===== src/rtl/zero_count_stream.sv =====
// -----------------------------------------------------------------------------
// zero_count_stream
//
// Purpose:
//    Accumulates the number of 0 bits over a frame of WIDTH-bit words received
//    on a valid/ready stream. When the last word of a frame is accepted, the
//    block presents the following on a held valid/ready output:
//       - the (saturating) total
//       - an even-count flag
//       - a divisible-by-MOD flag
//       - a saturation flag
//
// Parameters:
//    Input word width in bits is WIDTH (>=1).
//    The divisor for the divisibility flag is MOD (>=2).
//    The accumulated count is CNT_W bits wide and saturates at 2^CNT_W-1.
//
// Ports:
//    clk        clock, rising edge
//    rst        asynchronous active-high reset
//    in_valid   input word valid
//    in_ready   block can accept a word (high while accumulating)
//    in_data    input word
//    in_last    word is the last of its frame
//    out_valid  frame result valid (held until out_ready)
//    out_ready  consumer accepts result
//    out_count  zeros in frame, saturating
//    out_even   true zero count is even
//    out_mod    true zero count is divisible by the divisor
//    out_ovf    count saturated during the frame
//    sel_ones   (only with ZERO_COUNT_ONES_SEL_EN) count 1 bits instead of 0
//               bits; sampled on the first word of a frame and held for it
//
// Optional feature macro: ZERO_COUNT_ONES_SEL_EN
// -----------------------------------------------------------------------------
module zero_count_stream #(
   parameter int WIDTH = 16,
   parameter int MOD   = 3,
   parameter int CNT_W = 16
) (
   input  logic             clk,
   input  logic             rst,
   input  logic             in_valid,
   output logic             in_ready,
   input  logic [WIDTH-1:0] in_data,
   input  logic             in_last,
   output logic             out_valid,
   input  logic             out_ready,
   output logic [CNT_W-1:0] out_count,
   output logic             out_even,
   output logic             out_mod,
   output logic             out_ovf
`ifdef ZERO_COUNT_ONES_SEL_EN
   ,
   input  logic             sel_ones
`endif
);

   localparam int ZW = $clog2(WIDTH + 1);
   // The sum is one bit wider than the larger operand, so overflow past the
   // saturation point is always visible in the sum.
   localparam int SW = ((CNT_W > ZW) ? CNT_W : ZW) + 1;
   localparam int RW = $clog2(MOD);
   localparam logic [SW-1:0] CNT_MAX = (SW'(1) << CNT_W) - SW'(1);
   localparam logic [31:0]   MOD_U   = MOD;

   typedef enum logic {ACCUM = 1'b0, HOLD = 1'b1} state_t;

   state_t           state_q, state_d;
   logic             xfer;
   logic             sel_eff;
   logic [WIDTH-1:0] cnt_bits;
   logic [ZW-1:0]    z;
   logic [SW-1:0]    sum;
   logic             sat;
   logic [31:0]      res_sum;

   logic [CNT_W-1:0] acc_q, acc_d;
   logic             par_q, par_d;
   logic [RW-1:0]    res_q, res_d;
   logic             ovf_q, ovf_d;

   logic [CNT_W-1:0] out_count_q;
   logic             out_even_q, out_mod_q, out_ovf_q;

   assign xfer = in_valid && in_ready;

`ifdef ZERO_COUNT_ONES_SEL_EN
   // first_q marks that the next accepted word opens a new frame. On that word
   // the live sel_ones is used; later words use the value captured with it.
   logic first_q, sel_hold_q;

   assign sel_eff = first_q ? sel_ones : sel_hold_q;

   always_ff @(posedge clk or posedge rst) begin
      if (rst) begin
         first_q    <= 1'b1;
         sel_hold_q <= 1'b0;
      end else if (xfer) begin
         if (first_q) begin
            sel_hold_q <= sel_ones;
         end
         first_q <= in_last;
      end
   end
`else
   assign sel_eff = 1'b0;
`endif

   // Bits to be counted: inverted data for zero counting, raw data for ones.
   for (genvar gi = 0; gi < WIDTH; gi++) begin : g_bits
      assign cnt_bits[gi] = sel_eff ? in_data[gi] : ~in_data[gi];
   end

   always_comb begin
      z = '0;
      for (int i = 0; i < WIDTH; i++) begin
         z = z + ZW'(cnt_bits[i]);
      end
   end

   // Next accumulator values. Parity and residue are tracked from z directly,
   // so they stay exact after the count saturates.
   always_comb begin
      sum     = SW'(acc_q) + SW'(z);
      sat     = (sum > CNT_MAX);
      acc_d   = sat ? CNT_W'(CNT_MAX) : CNT_W'(sum);
      ovf_d   = ovf_q | sat;
      par_d   = par_q ^ z[0];
      res_sum = (32'(res_q) + (32'(z) % MOD_U)) % MOD_U;
      res_d   = RW'(res_sum);
   end

   // Accumulators and the result registers
   always_ff @(posedge clk or posedge rst) begin
      if (rst) begin
         acc_q       <= '0;
         par_q       <= 1'b0;
         res_q       <= '0;
         ovf_q       <= 1'b0;
         out_count_q <= '0;
         out_even_q  <= 1'b0;
         out_mod_q   <= 1'b0;
         out_ovf_q   <= 1'b0;
      end else if (xfer) begin
         if (in_last) begin
            out_count_q <= acc_d;
            out_even_q  <= ~par_d;
            out_mod_q   <= (res_d == '0);
            out_ovf_q   <= ovf_d;
            acc_q       <= '0;
            par_q       <= 1'b0;
            res_q       <= '0;
            ovf_q       <= 1'b0;
         end else begin
            acc_q <= acc_d;
            par_q <= par_d;
            res_q <= res_d;
            ovf_q <= ovf_d;
         end
      end
   end

   // FSM: state register
   always_ff @(posedge clk or posedge rst) begin
      if (rst) begin
         state_q <= ACCUM;
      end else begin
         state_q <= state_d;
      end
   end

   // FSM: next state
   always_comb begin
      state_d = state_q;
      case (state_q)
         ACCUM:   if (xfer && in_last) state_d = HOLD;
         HOLD:    if (out_ready)       state_d = ACCUM;
         default: state_d = ACCUM;
      endcase
   end

   // FSM: outputs
   always_comb begin
      in_ready  = (state_q == ACCUM);
      out_valid = (state_q == HOLD);
   end

   assign out_count = out_count_q;
   assign out_even  = out_even_q;
   assign out_mod   = out_mod_q;
   assign out_ovf   = out_ovf_q;

endmodule


===== config.mk =====
export PLATFORM = ihp-sg13g2
export DESIGN_NAME = zero_count_stream
export DESIGN_NICKNAME = d
export VERILOG_FILES = /design/src/rtl/zero_count_stream.sv
export SDC_FILE = /design/constraint.sdc
export NUM_CORES = 1
export LEC_CHECK = 0
export BUFFER_PORTS_ARGS = -buffer_cell sg13g2_buf_2
export CAP_MARGIN = 25
export CELL_PAD_IN_SITES_DETAIL_PLACEMENT = 0
export CELL_PAD_IN_SITES_GLOBAL_PLACEMENT = 1
export CORE_MARGIN = 20
export CORE_UTILIZATION = 30
export CTS_BUF_LIST = sg13g2_buf_8
export DETAILED_ROUTE_END_ITERATION = 12
export GPL_TIMING_DRIVEN = 0
export PLACE_DENSITY_LB_ADDON = 0.1
export RECOVER_POWER = 100
export SYNTH_ARGS = -nofsm -noshare
export SYNTH_HDL_FRONTEND = slang
export SYNTH_SLANG_ARGS = --single-unit

===== constraint.sdc =====
create_clock -name clk -period 4.9 [get_ports clk]
set_input_delay 0.98 -clock clk [delete_from_list [all_inputs] [get_ports clk]]
set_output_delay 0.98 -clock clk [all_outputs]
set_load 0.1 [all_outputs]

===== ihp-sg13g2_excerpts/config.mk =====
# Some lines of ihp-sg13g2/config.mk
# The design's config.mk overrides what is set with ?=.
export DONT_USE_CELLS += \
sg13g2_lgcp_1 \
sg13g2_sighold \
sg13g2_slgcp_1 \
sg13g2_dfrbp_2
export IO_PLACER_V ?= Metal2
export IO_PLACER_H ?= Metal3
export CORE_MARGIN ?= 17.5
export PLACE_DENSITY ?= 0.65
export MIN_ROUTING_LAYER    ?= Metal2
export MAX_ROUTING_LAYER    ?= Metal5

===== ihp-sg13g2_excerpts/tech.lef =====
# Some lines of ihp-sg13g2/lef/sg13g2_tech.lef
LAYER Metal2
  TYPE ROUTING ;
  DIRECTION VERTICAL ;
  PITCH 0.48 ;
  WIDTH 0.20 ;
END Metal2
LAYER Metal3
  TYPE ROUTING ;
  DIRECTION HORIZONTAL ;
  PITCH 0.42 ;
  WIDTH 0.20 ;
END Metal3
LAYER Metal4
  TYPE ROUTING ;
  DIRECTION VERTICAL ;
  PITCH 0.48 ;
  WIDTH 0.20 ;
END Metal4
LAYER Metal5
  TYPE ROUTING ;
  DIRECTION HORIZONTAL ;
  PITCH 0.42 ;
  WIDTH 0.20 ;
END Metal5
# Some lines of ihp-sg13g2/lef/sg13g2_stdcell.lef
SITE CoreSite
  CLASS CORE ;
  SIZE 0.48 BY 3.78 ;
END CoreSite

===== ihp-sg13g2_excerpts/setRC.tcl =====
# Some lines of ihp-sg13g2/setRC.tcl
# Resistance in kohm and capacitance in pF, per um of wire. Final timing uses extracted values instead.
set_layer_rc -layer Metal2 -resistance 2.53519E-03 -capacitance 1.69121E-04
set_layer_rc -layer Metal3 -resistance 1.54329E-03 -capacitance 1.82832E-04
set_layer_rc -layer Metal4 -resistance 6.31424E-04 -capacitance 1.66454E-04
set_layer_rc -layer Metal5 -resistance 6.84051E-04 -capacitance 8.57431E-05
set_wire_rc -signal -resistance 2.07259E-03 -capacitance 1.73072E-04
set_wire_rc -clock -resistance 2.48603E-03 -capacitance 1.44812E-04

===== ihp-sg13g2_excerpts/cells.lib =====
/* Parts of the Liberty data used for synthesis and timing (excerpt, values as in the source).
   Cells: for some kinds of gate, the type with the most instances after synthesis. It also covers
   part of the worst setup path after synthesis. Some of that path's arcs have their delay table, in
   full. Further tables are examples, with their first few index points only. Everything else is
   left out. */
/* ihp-sg13g2/lib/sg13g2_stdcell_typ_1p20V_25C.lib */
library (sg13g2_stdcell_typ_1p20V_25C) {
  delay_model : table_lookup;
  capacitive_load_unit (1,pf);
  leakage_power_unit : "1pW";
  time_unit : "1ns";
  voltage_unit : "1V";
  input_threshold_pct_fall : 50;
  input_threshold_pct_rise : 50;
  nom_temperature : 25;
  nom_voltage : 1.2;
  output_threshold_pct_fall : 50;
  output_threshold_pct_rise : 50;
  slew_lower_threshold_pct_fall : 20;
  slew_lower_threshold_pct_rise : 20;
  slew_upper_threshold_pct_fall : 80;
  slew_upper_threshold_pct_rise : 80;
  operating_conditions (sg13g2_stdcell_typ_1p20V_25C) {
    process : 1;
    temperature : 25;
    voltage : 1.2;
  }
  power_lut_template (POWER_7x7ds1) {
    variable_1 : input_transition_time;
    variable_2 : total_output_net_capacitance;
  }
  lu_table_template (TIMING_DELAY_7x7ds1) {
    variable_1 : input_net_transition;
    variable_2 : total_output_net_capacitance;
  }
  cell (sg13g2_buf_4) {
    area : 14.5152;
    pin (X) {
      direction : "output";
      function : "A";
      timing () {
        related_pin : "A";
        timing_sense : positive_unate;
        timing_type : combinational;
        cell_fall (TIMING_DELAY_7x7ds1) {
          index_1 ("0.0186, 0.0966, 0.174, 0.3294, 0.6408, 1.263, 2.5074");
          index_2 ("0.001, 0.0936, 0.156, 0.2592, 0.432, 0.72, 1.2");
          values ( \
            "0.0624446, 0.126646, 0.162059, 0.219971, 0.3164, 0.47678, 0.744084", \
            "0.0998451, 0.165055, 0.200625, 0.258456, 0.354944, 0.515315, 0.782426", \
            "0.124525, 0.191821, 0.227359, 0.285247, 0.381483, 0.541902, 0.809068", \
            "0.159644, 0.231784, 0.267445, 0.325087, 0.421314, 0.581694, 0.848629", \
            "0.206049, 0.287523, 0.324136, 0.381138, 0.476863, 0.636349, 0.903047", \
            "0.260422, 0.356317, 0.393672, 0.451581, 0.546171, 0.704788, 0.970741", \
            "0.316414, 0.433542, 0.476436, 0.536923, 0.632485, 0.792146, 1.05667" \
          );
        }
      }
    }
    pin (A) {
      direction : "input";
      capacitance : 0.00370215;
      rise_capacitance : 0.0038592;
      fall_capacitance : 0.00354511;
    }
  }
  cell (sg13g2_nand2_1) {
    area : 7.2576;
    cell_leakage_power : 81.2456;
    pin (Y) {
      direction : "output";
      function : "!(A*B)";
      internal_power () {
        related_pin : "B";
        rise_power (POWER_7x7ds1) {
          index_1 ("0.0186, 0.0966, 0.174");
          index_2 ("0.001, 0.0234");
          values ( \
            "0.00191815, 0.00206323", \
            "0.00176814, 0.00192937", \
            "0.00188254, 0.00186873" \
          );
        }
      }
    }
    pin (A) {
      direction : "input";
      capacitance : 0.00288593;
      rise_capacitance : 0.00292764;
      fall_capacitance : 0.00284422;
    }
    pin (B) {
      direction : "input";
      capacitance : 0.00297812;
      rise_capacitance : 0.00309603;
      fall_capacitance : 0.0028602;
    }
  }
  cell (sg13g2_nor2_1) {
    area : 7.2576;
    cell_leakage_power : 82.9235;
    pin (Y) {
      direction : "output";
      function : "!(A+B)";
    }
    pin (A) {
      direction : "input";
      capacitance : 0.00304068;
      rise_capacitance : 0.00301218;
      fall_capacitance : 0.00306918;
    }
    pin (B) {
      direction : "input";
      capacitance : 0.00291906;
      rise_capacitance : 0.00299277;
      fall_capacitance : 0.00284534;
    }
  }
  cell (sg13g2_o21ai_1) {
    area : 9.072;
    cell_leakage_power : 126.64;
    pin (Y) {
      direction : "output";
      function : "!((A1+A2)*B1)";
      internal_power () {
        related_pin : "B1";
        rise_power (POWER_7x7ds1) {
          index_1 ("0.0186, 0.0966");
          index_2 ("0.001, 0.0234, 0.039");
          values ( \
            "0.00172614, 0.00224959, 0.00224182", \
            "0.00156982, 0.00200902, 0.00204874" \
          );
        }
      }
    }
    pin (A1) {
      direction : "input";
      capacitance : 0.00337155;
      rise_capacitance : 0.00346418;
      fall_capacitance : 0.00327892;
    }
    pin (A2) {
      direction : "input";
      capacitance : 0.0033406;
      rise_capacitance : 0.00352754;
      fall_capacitance : 0.00315366;
    }
    pin (B1) {
      direction : "input";
      capacitance : 0.00320963;
      rise_capacitance : 0.00329962;
      fall_capacitance : 0.00311964;
    }
  }
  cell (sg13g2_xnor2_1) {
    area : 14.5152;
    pin (Y) {
      direction : "output";
      function : "!(A^B)";
      timing () {
        related_pin : "B";
        timing_sense : non_unate;
        timing_type : combinational;
        cell_rise (TIMING_DELAY_7x7ds1) {
          index_1 ("0.0186, 0.0966, 0.174, 0.3294, 0.6408, 1.263, 2.5074");
          index_2 ("0.001, 0.0234, 0.039, 0.0648, 0.108, 0.18, 0.3");
          values ( \
            "0.04714, 0.18021, 0.270233, 0.418857, 0.667403, 1.08137, 1.77114", \
            "0.0754391, 0.216223, 0.306536, 0.455278, 0.70431, 1.11826, 1.80917", \
            "0.0931871, 0.250497, 0.341779, 0.490536, 0.739384, 1.15429, 1.84316", \
            "0.117208, 0.310498, 0.410206, 0.56315, 0.812356, 1.22616, 1.91621", \
            "0.149833, 0.402467, 0.524303, 0.697577, 0.959387, 1.37655, 2.06584", \
            "0.191337, 0.52849, 0.685582, 0.903255, 1.20989, 1.66133, 2.36013", \
            "0.243792, 0.692733, 0.905899, 1.19166, 1.58563, 2.13011, 2.91259" \
          );
        }
      }
    }
    pin (A) {
      direction : "input";
      capacitance : 0.00562179;
      rise_capacitance : 0.00565498;
      fall_capacitance : 0.0055886;
    }
    pin (B) {
      direction : "input";
      capacitance : 0.00508831;
      rise_capacitance : 0.00510961;
      fall_capacitance : 0.00506701;
    }
  }
}

**Yosys cells after proc, flatten, opt, wreduce, memory -nomap -nowiden**

Cells that the tools add are included.

- Flip-flop bits (word level): 40
- Word-level logic and storage cells: 61

- Add/sub/neg operators: 17
- Divide/modulo/power cells: 2
- Magnitude comparators: 1
- Mux-type cells: 8
- Bitwise gates (word level): 20
- Reductions and logical operators: 4

Operator list:

| operator | count |
|---|---|
| 5-bit by 1-bit adder with 5-bit output | 11 |
| 2-bit by 32-bit adder with 32-bit output | 1 |
| 32-bit by 2-bit remainder unit with 32-bit output (second input constant) | 1 |
| 5-bit by 2-bit remainder unit with 32-bit output (second input constant) | 1 |
| 16-bit two-way mux | 2 |
| 1-bit NOT | 18 |
| 16-bit by 5-bit adder with 17-bit output | 1 |
| 17-bit by 16-bit greater-than comparator with 1-bit output (second input constant) | 1 |
| 4-bit by 1-bit adder with 5-bit output | 1 |
| 3-bit by 1-bit adder with 4-bit output | 1 |
| 1-bit two-way mux | 4 |
| 2-bit by 1-bit adder with 3-bit output | 1 |
| 1-bit by 1-bit adder with 2-bit output | 1 |
| 1-bit logical AND | 2 |
| 2-bit logical NOT | 1 |
| 2-bit two-way mux | 1 |
| 1-bit case mux with 2 select lines | 1 |
| 2-bit AND reduction | 1 |
| 1-bit OR | 1 |
| 1-bit XOR | 1 |

**Logic depth before layout (Yosys ltp)**

- Word-level depth: 20
- Gate-level depth with buffers: 19

**Worst setup path after synthesis**

No wires, ideal clock.

- Path kind: input -> register
- Start: input port in_data[7]
- End: register acc_q[12]
- Arrival time: 3.484 ns
- Setup slack: 1.278 ns
- Cell stages on the path: 17
- Path through: xnor2_1 -> xor2_1 -> xnor2_1 -> nor3_1 -> nor4_2 -> a221oi_1 -> or4_1 -> or3_1 -> buf_4 -> mux2_1 -> a21oi_2 -> a221oi_1 -> buf_4 -> a21o_1 -> buf_2 -> nor2_1 -> a221oi_1

- Word-level cells in the longest chain between the ends: 14

Ends and longest elaborated chain:

| what | RTL line | text |
|---|---|---|
| start: declaration | 45 | `input logic [WIDTH-1:0] in_data,` |
| 1-bit NOT (*) | 112 | `assign cnt_bits[gi] = sel_eff ? in_data[gi] : ~in_data[gi];` |
| 5-bit by 1-bit adder with 5-bit output (*) (9 in series) | 118 | `z = z + ZW'(cnt_bits[i]);` |
| 16-bit by 5-bit adder with 17-bit output (*) | 125 | `sum = SW'(acc_q) + SW'(z);` |
| 17-bit by 16-bit greater-than comparator with 1-bit output | 126 | `sat = (sum > CNT_MAX);` |
| 16-bit two-way mux (*) | 127 | `acc_d = sat ? CNT_W'(CNT_MAX) : CNT_W'(sum);` |
| 16-bit two-way mux (*) | 146 | `if (in_last) begin` |
| end signal: assignment | 137 | `acc_q <= '0;` |
| end signal: assignment | 151 | `acc_q <= '0;` |
| end signal: assignment | 156 | `acc_q <= acc_d;` |
| end: declaration | 78 | `logic [CNT_W-1:0] acc_q, acc_d;` |

Mark *: on every way between the ends. The rest lies on a longest branch, timed or not.
A chain may end at the register's enable or synchronous reset.

**Worst setup path after layout**

- Start: input port in_data[7]
- End: register out_count_q[11], in the netlist out_count[11]

- Word-level cells in the longest chain between the ends: 13

Ends and longest elaborated chain:

| what | RTL line | text |
|---|---|---|
| 1-bit NOT (*) | 112 |  |
| 5-bit by 1-bit adder with 5-bit output (*) (9 in series) | 118 |  |
| 16-bit by 5-bit adder with 17-bit output (*) | 125 |  |
| 17-bit by 16-bit greater-than comparator with 1-bit output | 126 |  |
| 16-bit two-way mux (*) | 127 |  |
| end signal: assignment | 141 | `out_count_q <= '0;` |
| end signal: assignment | 147 | `out_count_q <= acc_d;` |
| end: declaration | 83 | `logic [CNT_W-1:0] out_count_q;` |

Marks and branches as above.

**Cells and area after synthesis, for the excerpt's cell types**

Instances and area:

| cell type | count | total area (µm²) |
|---|---|---|
| nand2_1 | 46 | 333.8 |
| o21ai_1 | 45 | 408.2 |
| nor2_1 | 44 | 319.3 |
| xnor2_1 | 27 | 391.9 |
| buf_4 | 2 | 29.0 |
| other types (27) | 348 | 5,077.7 |
| total | 512 | 6,560.1 |

**Slew, load and delay along the worst setup path after synthesis**

No wires, ideal clock.

- Path kind: input -> register
- Arrival at the input port: 0.9800 ns

Arc by arc:

| cell type | arc | edges | slew at the input (ns) | load capacitance (pF) | cell delay (ns) | arrival at the output (ns) |
|---|---|---|---|---|---|---|
| xnor2_1 | A -> Y | fall -> rise | 0.0000 | 0.0154 | 0.1321 | 1.1121 |
| xor2_1 | B -> X | rise -> rise | 0.1546 | 0.0195 | 0.2299 | 1.3420 |
| xnor2_1 | B -> Y | rise -> rise | 0.1869 | 0.0209 | 0.2378 | 1.5798 |
| nor3_1 | B -> Y | rise -> fall | 0.2160 | 0.0084 | 0.1088 | 1.6886 |
| nor4_2 | A -> Y | fall -> rise | 0.0793 | 0.0268 | 0.2860 | 1.9746 |
| a221oi_1 | A2 -> Y | rise -> fall | 0.2843 | 0.0024 | 0.1455 | 2.1201 |
| or4_1 | C -> X | fall -> fall | 0.0964 | 0.0086 | 0.2216 | 2.3417 |
| or3_1 | A -> X | fall -> fall | 0.0601 | 0.0036 | 0.1559 | 2.4975 |
| buf_4 | A -> X | fall -> fall | 0.0363 | 0.0372 | 0.0961 | 2.5937 |
| mux2_1 | S -> X | fall -> rise | 0.0432 | 0.0062 | 0.1420 | 2.7357 |
| a21oi_2 | A2 -> Y | rise -> fall | 0.0456 | 0.0113 | 0.0729 | 2.8086 |
| a221oi_1 | B1 -> Y | fall -> rise | 0.0639 | 0.0039 | 0.1368 | 2.9454 |
| buf_4 | A -> X | rise -> rise | 0.1183 | 0.0306 | 0.1456 | 3.0910 |
| a21o_1 | A2 -> X | rise -> rise | 0.0508 | 0.0027 | 0.1037 | 3.1947 |
| buf_2 | A -> X | rise -> rise | 0.0297 | 0.0300 | 0.1059 | 3.3006 |
| nor2_1 | B -> Y | rise -> fall | 0.0716 | 0.0089 | 0.0606 | 3.3612 |
| a221oi_1 | B2 -> Y | fall -> rise | 0.0499 | 0.0014 | 0.1226 | 3.4838 |

- Arrival time: 3.4838 ns
- Required time: 4.7618 ns
- Setup slack: 1.2780 ns

==> impl_metrics.ini <==
[status]
status = finished, final reports clean

[global_routing]
grt_pass1_wl_um = 25290
grt_use_total_pct = 6.107
antenna_found_initial = 0
globalRouteOverflowTotal = 0
grt_pass1_vias = 3963
grt_max_degree = 9

[layout]
layout_common_cells = buf_1, nand2_1, o21ai_1
nFillCells = 1486
syn_to_final_growth_pct = 9.652
nets = 603
diodes = 0
layout_commonest_cell = buf_1
final_layout_size_suffix_gt1_share_pct = 4.483
postLayoutCellArea_um2 = 7194

[setup_path]
cp_common_cell = buf_1
end_kind = flop
slowest_stage = xnor2_1
crit_buf_inv = 7
crit_fanout = 8
required_ns = 4.93
cp_top_family = buffers and inverters
worst-setup-path-type = primary input to flop
start_kind = primary input
arrival_ns = 4.50
cpPeakStageDelay_ns = 0.34
crit_chain = buf_1, xnor2_1, xor2_1, xnor2_1, nor3_1, nor4_2, buf_1, a221oi_1, or4_1, or3_1, buf_1, buf_1, mux2_1, a21oi_1, a221oi_1, buf_4, a21o_1, buf_2, buf_1, nor2_1, a221oi_1

[synthesis]
yosysSeqAreaShare_pct = 29.87
ys_ff_latch = 40
syn-cell-area_um2 = 6561
synth_cell_types = 32
synth.top_cell.area_share_pct = 29.87
synth_cells = 512
synth_area_leaders = dfrbpq_1, o21ai_1, xnor2_1
avgSynthCellArea_um2 = 12.81
synth_nets = 533
yosys.area.top_type = dfrbpq_1
yosysWarnings = 1
ys.flop_type = dfrbpq_1

[placement]
hpwl_um = 12600
io_buffer_count = 32
postPlaceCellArea_um2 = 7047
gp_congestion = 0.5147

[die]
start_util_pct = 31.00
core_area_um2 = 21170
die_w_um = 187.9
pin_count = 42
row_count = 38
tap_cells = 0
die_h_um = 187.9
dieArea_um2 = 35300

[cts]
h-tree-depth = 3
cts_root_buf = buf_8
ctsResizeCount = 0
clkTransAtPathRegs_ns = 0.03
tritoncts = done
numCtsBuffers = 9
cts_hold_buf = 0
insertion_delay_ns = 0.18
cts_setup_buffers = 0
cts.sinks = 40
clk_path_buf_depth = 2

[hold_path]
min_path_type = flop to flop

[sta]
worstMarginPinSlew_ns = 0.4368
fin_crit_ns = 4.470
fin_setup_tns_ns = 0
hold_ws_ns = 0.2812
fanout_violations = 0
final_hold_viol_count = 0
fin_crit_sh_pct = 91.23
slew_viol_final = 0
fmaxAchievable_mhz = 223.7
slew-limit-headroom_pct = 82.58
grt_setup_unrepaired = false
setup-violations-final = 0
fin_skew_ns = 0.002796

[pwr]
p_leak_nw = 885.8
peakVddDrop_mv = 4.683
p_per_area_nw_per_um2 = 221.4
power_mw = 1.593

[routing]
post_drt_via_cell_ratio = 6.455
wl_per_cell_um = 27.08
wl_um = 15710
ant_nets = 0
post-route-drc-count = 0
drt-initial-drc-count = 199
vias = 3744
drt-pass1-iter-count = 4

[flow_run]
drv_cap = 0
==> worst min-delay path, stage by stage, from the launching register on <==
cell	delay, ns
dfrbpq_1	0.17
nand2_1	0.04
o21ai_1	0.04
==> cells in the mapped netlist (12+ instances only) <==
| library cell | count |
|---|---|
| inv_1 | 27 |
| o21ai_1 | 45 |
| nand3_1 | 32 |
| a21o_1 | 12 |
| nor2_1 | 44 |
| nor3_1 | 19 |
| a21oi_1 | 36 |
| nand4_1 | 13 |
| and2_1 | 13 |
| nand2_1 | 46 |
| xnor2_1 | 27 |
| a221oi_1 | 14 |
| a22oi_1 | 21 |
| buf_1 | 38 |
| dfrbpq_1 | 40 |
==> path summary, 6_finish.rpt <==
kind                                   start            end  slack, ns  cells after the start
worst min register to register  out_count[0]   out_count[0]       0.28                      2
max in group asynchronous                rst      acc_q[13]       3.16                      5
worst min-delay path            out_count[0]   out_count[0]       0.28                      2
worst max-delay path              in_data[7]  out_count[11]       0.43                     21
min in group asynchronous                rst   out_count[5]       1.35                      4
worst max register to register      acc_q[9]       acc_q[3]       2.71                     10
==> stage by stage <==
step                      std cells  setup slack, ns  utilization (%)
after floorplan                 512            1.278                -
after global placement          544           0.6077            32.37
after detailed placement        571           0.3264            33.29
after CTS                       580           0.4936            34.30
after global routing            580           0.1041            33.99
final                           580           0.4295            33.99
==> cell families after synthesis <==
group | Yosys count | share of synthesized area [%]
compound gates | 132 | 20.98
xor+xnor | 32 | 7.081
buf+inv | 71 | 7.661
flops | 40 | 29.87
mux | 10 | 2.766
simple gates | 227 | 31.64
==> state kept, by name, summed over array words and instances (netlist names) <==
name,cells
par_q,1
res_q,2
out_even,1
out_mod,1
out_count,16
ovf_q,1
out_ovf,1
out_valid,1
acc_q,16
==> per-layer routing <==
metal / global-route usage [%] / up-vias / wire length [um]
Metal1: - / 1988 / -
Metal3: 10.90 / 51 / 7762
Metal2: 13.80 / 1705 / 7736
Metal5: 0 / - / 0
Metal4: 0 / 0 / 207
==> layout make-up <==
class | instances | area (um^2) | area share (%)
Clock buffer | 9 | 212.3 | 2.951
Multi-Input combinational cell | 401 | 4082 | 56.75
Buffer | 44 | 348.4 | 4.842
Sequential cell | 40 | 1960 | 27.24
Inverter | 27 | 147.0 | 2.043
Timing Repair Buffer | 59 | 444.5 | 6.179
==> power by group <==
group | switching [mW] | internal [mW] | total [mW]
registers | 0.0258 | 0.532 | 0.558
logic | 0.528 | 0.284 | 0.812
clock network | 0.0880 | 0.135 | 0.223
Power figures use the tool's default switching activity.
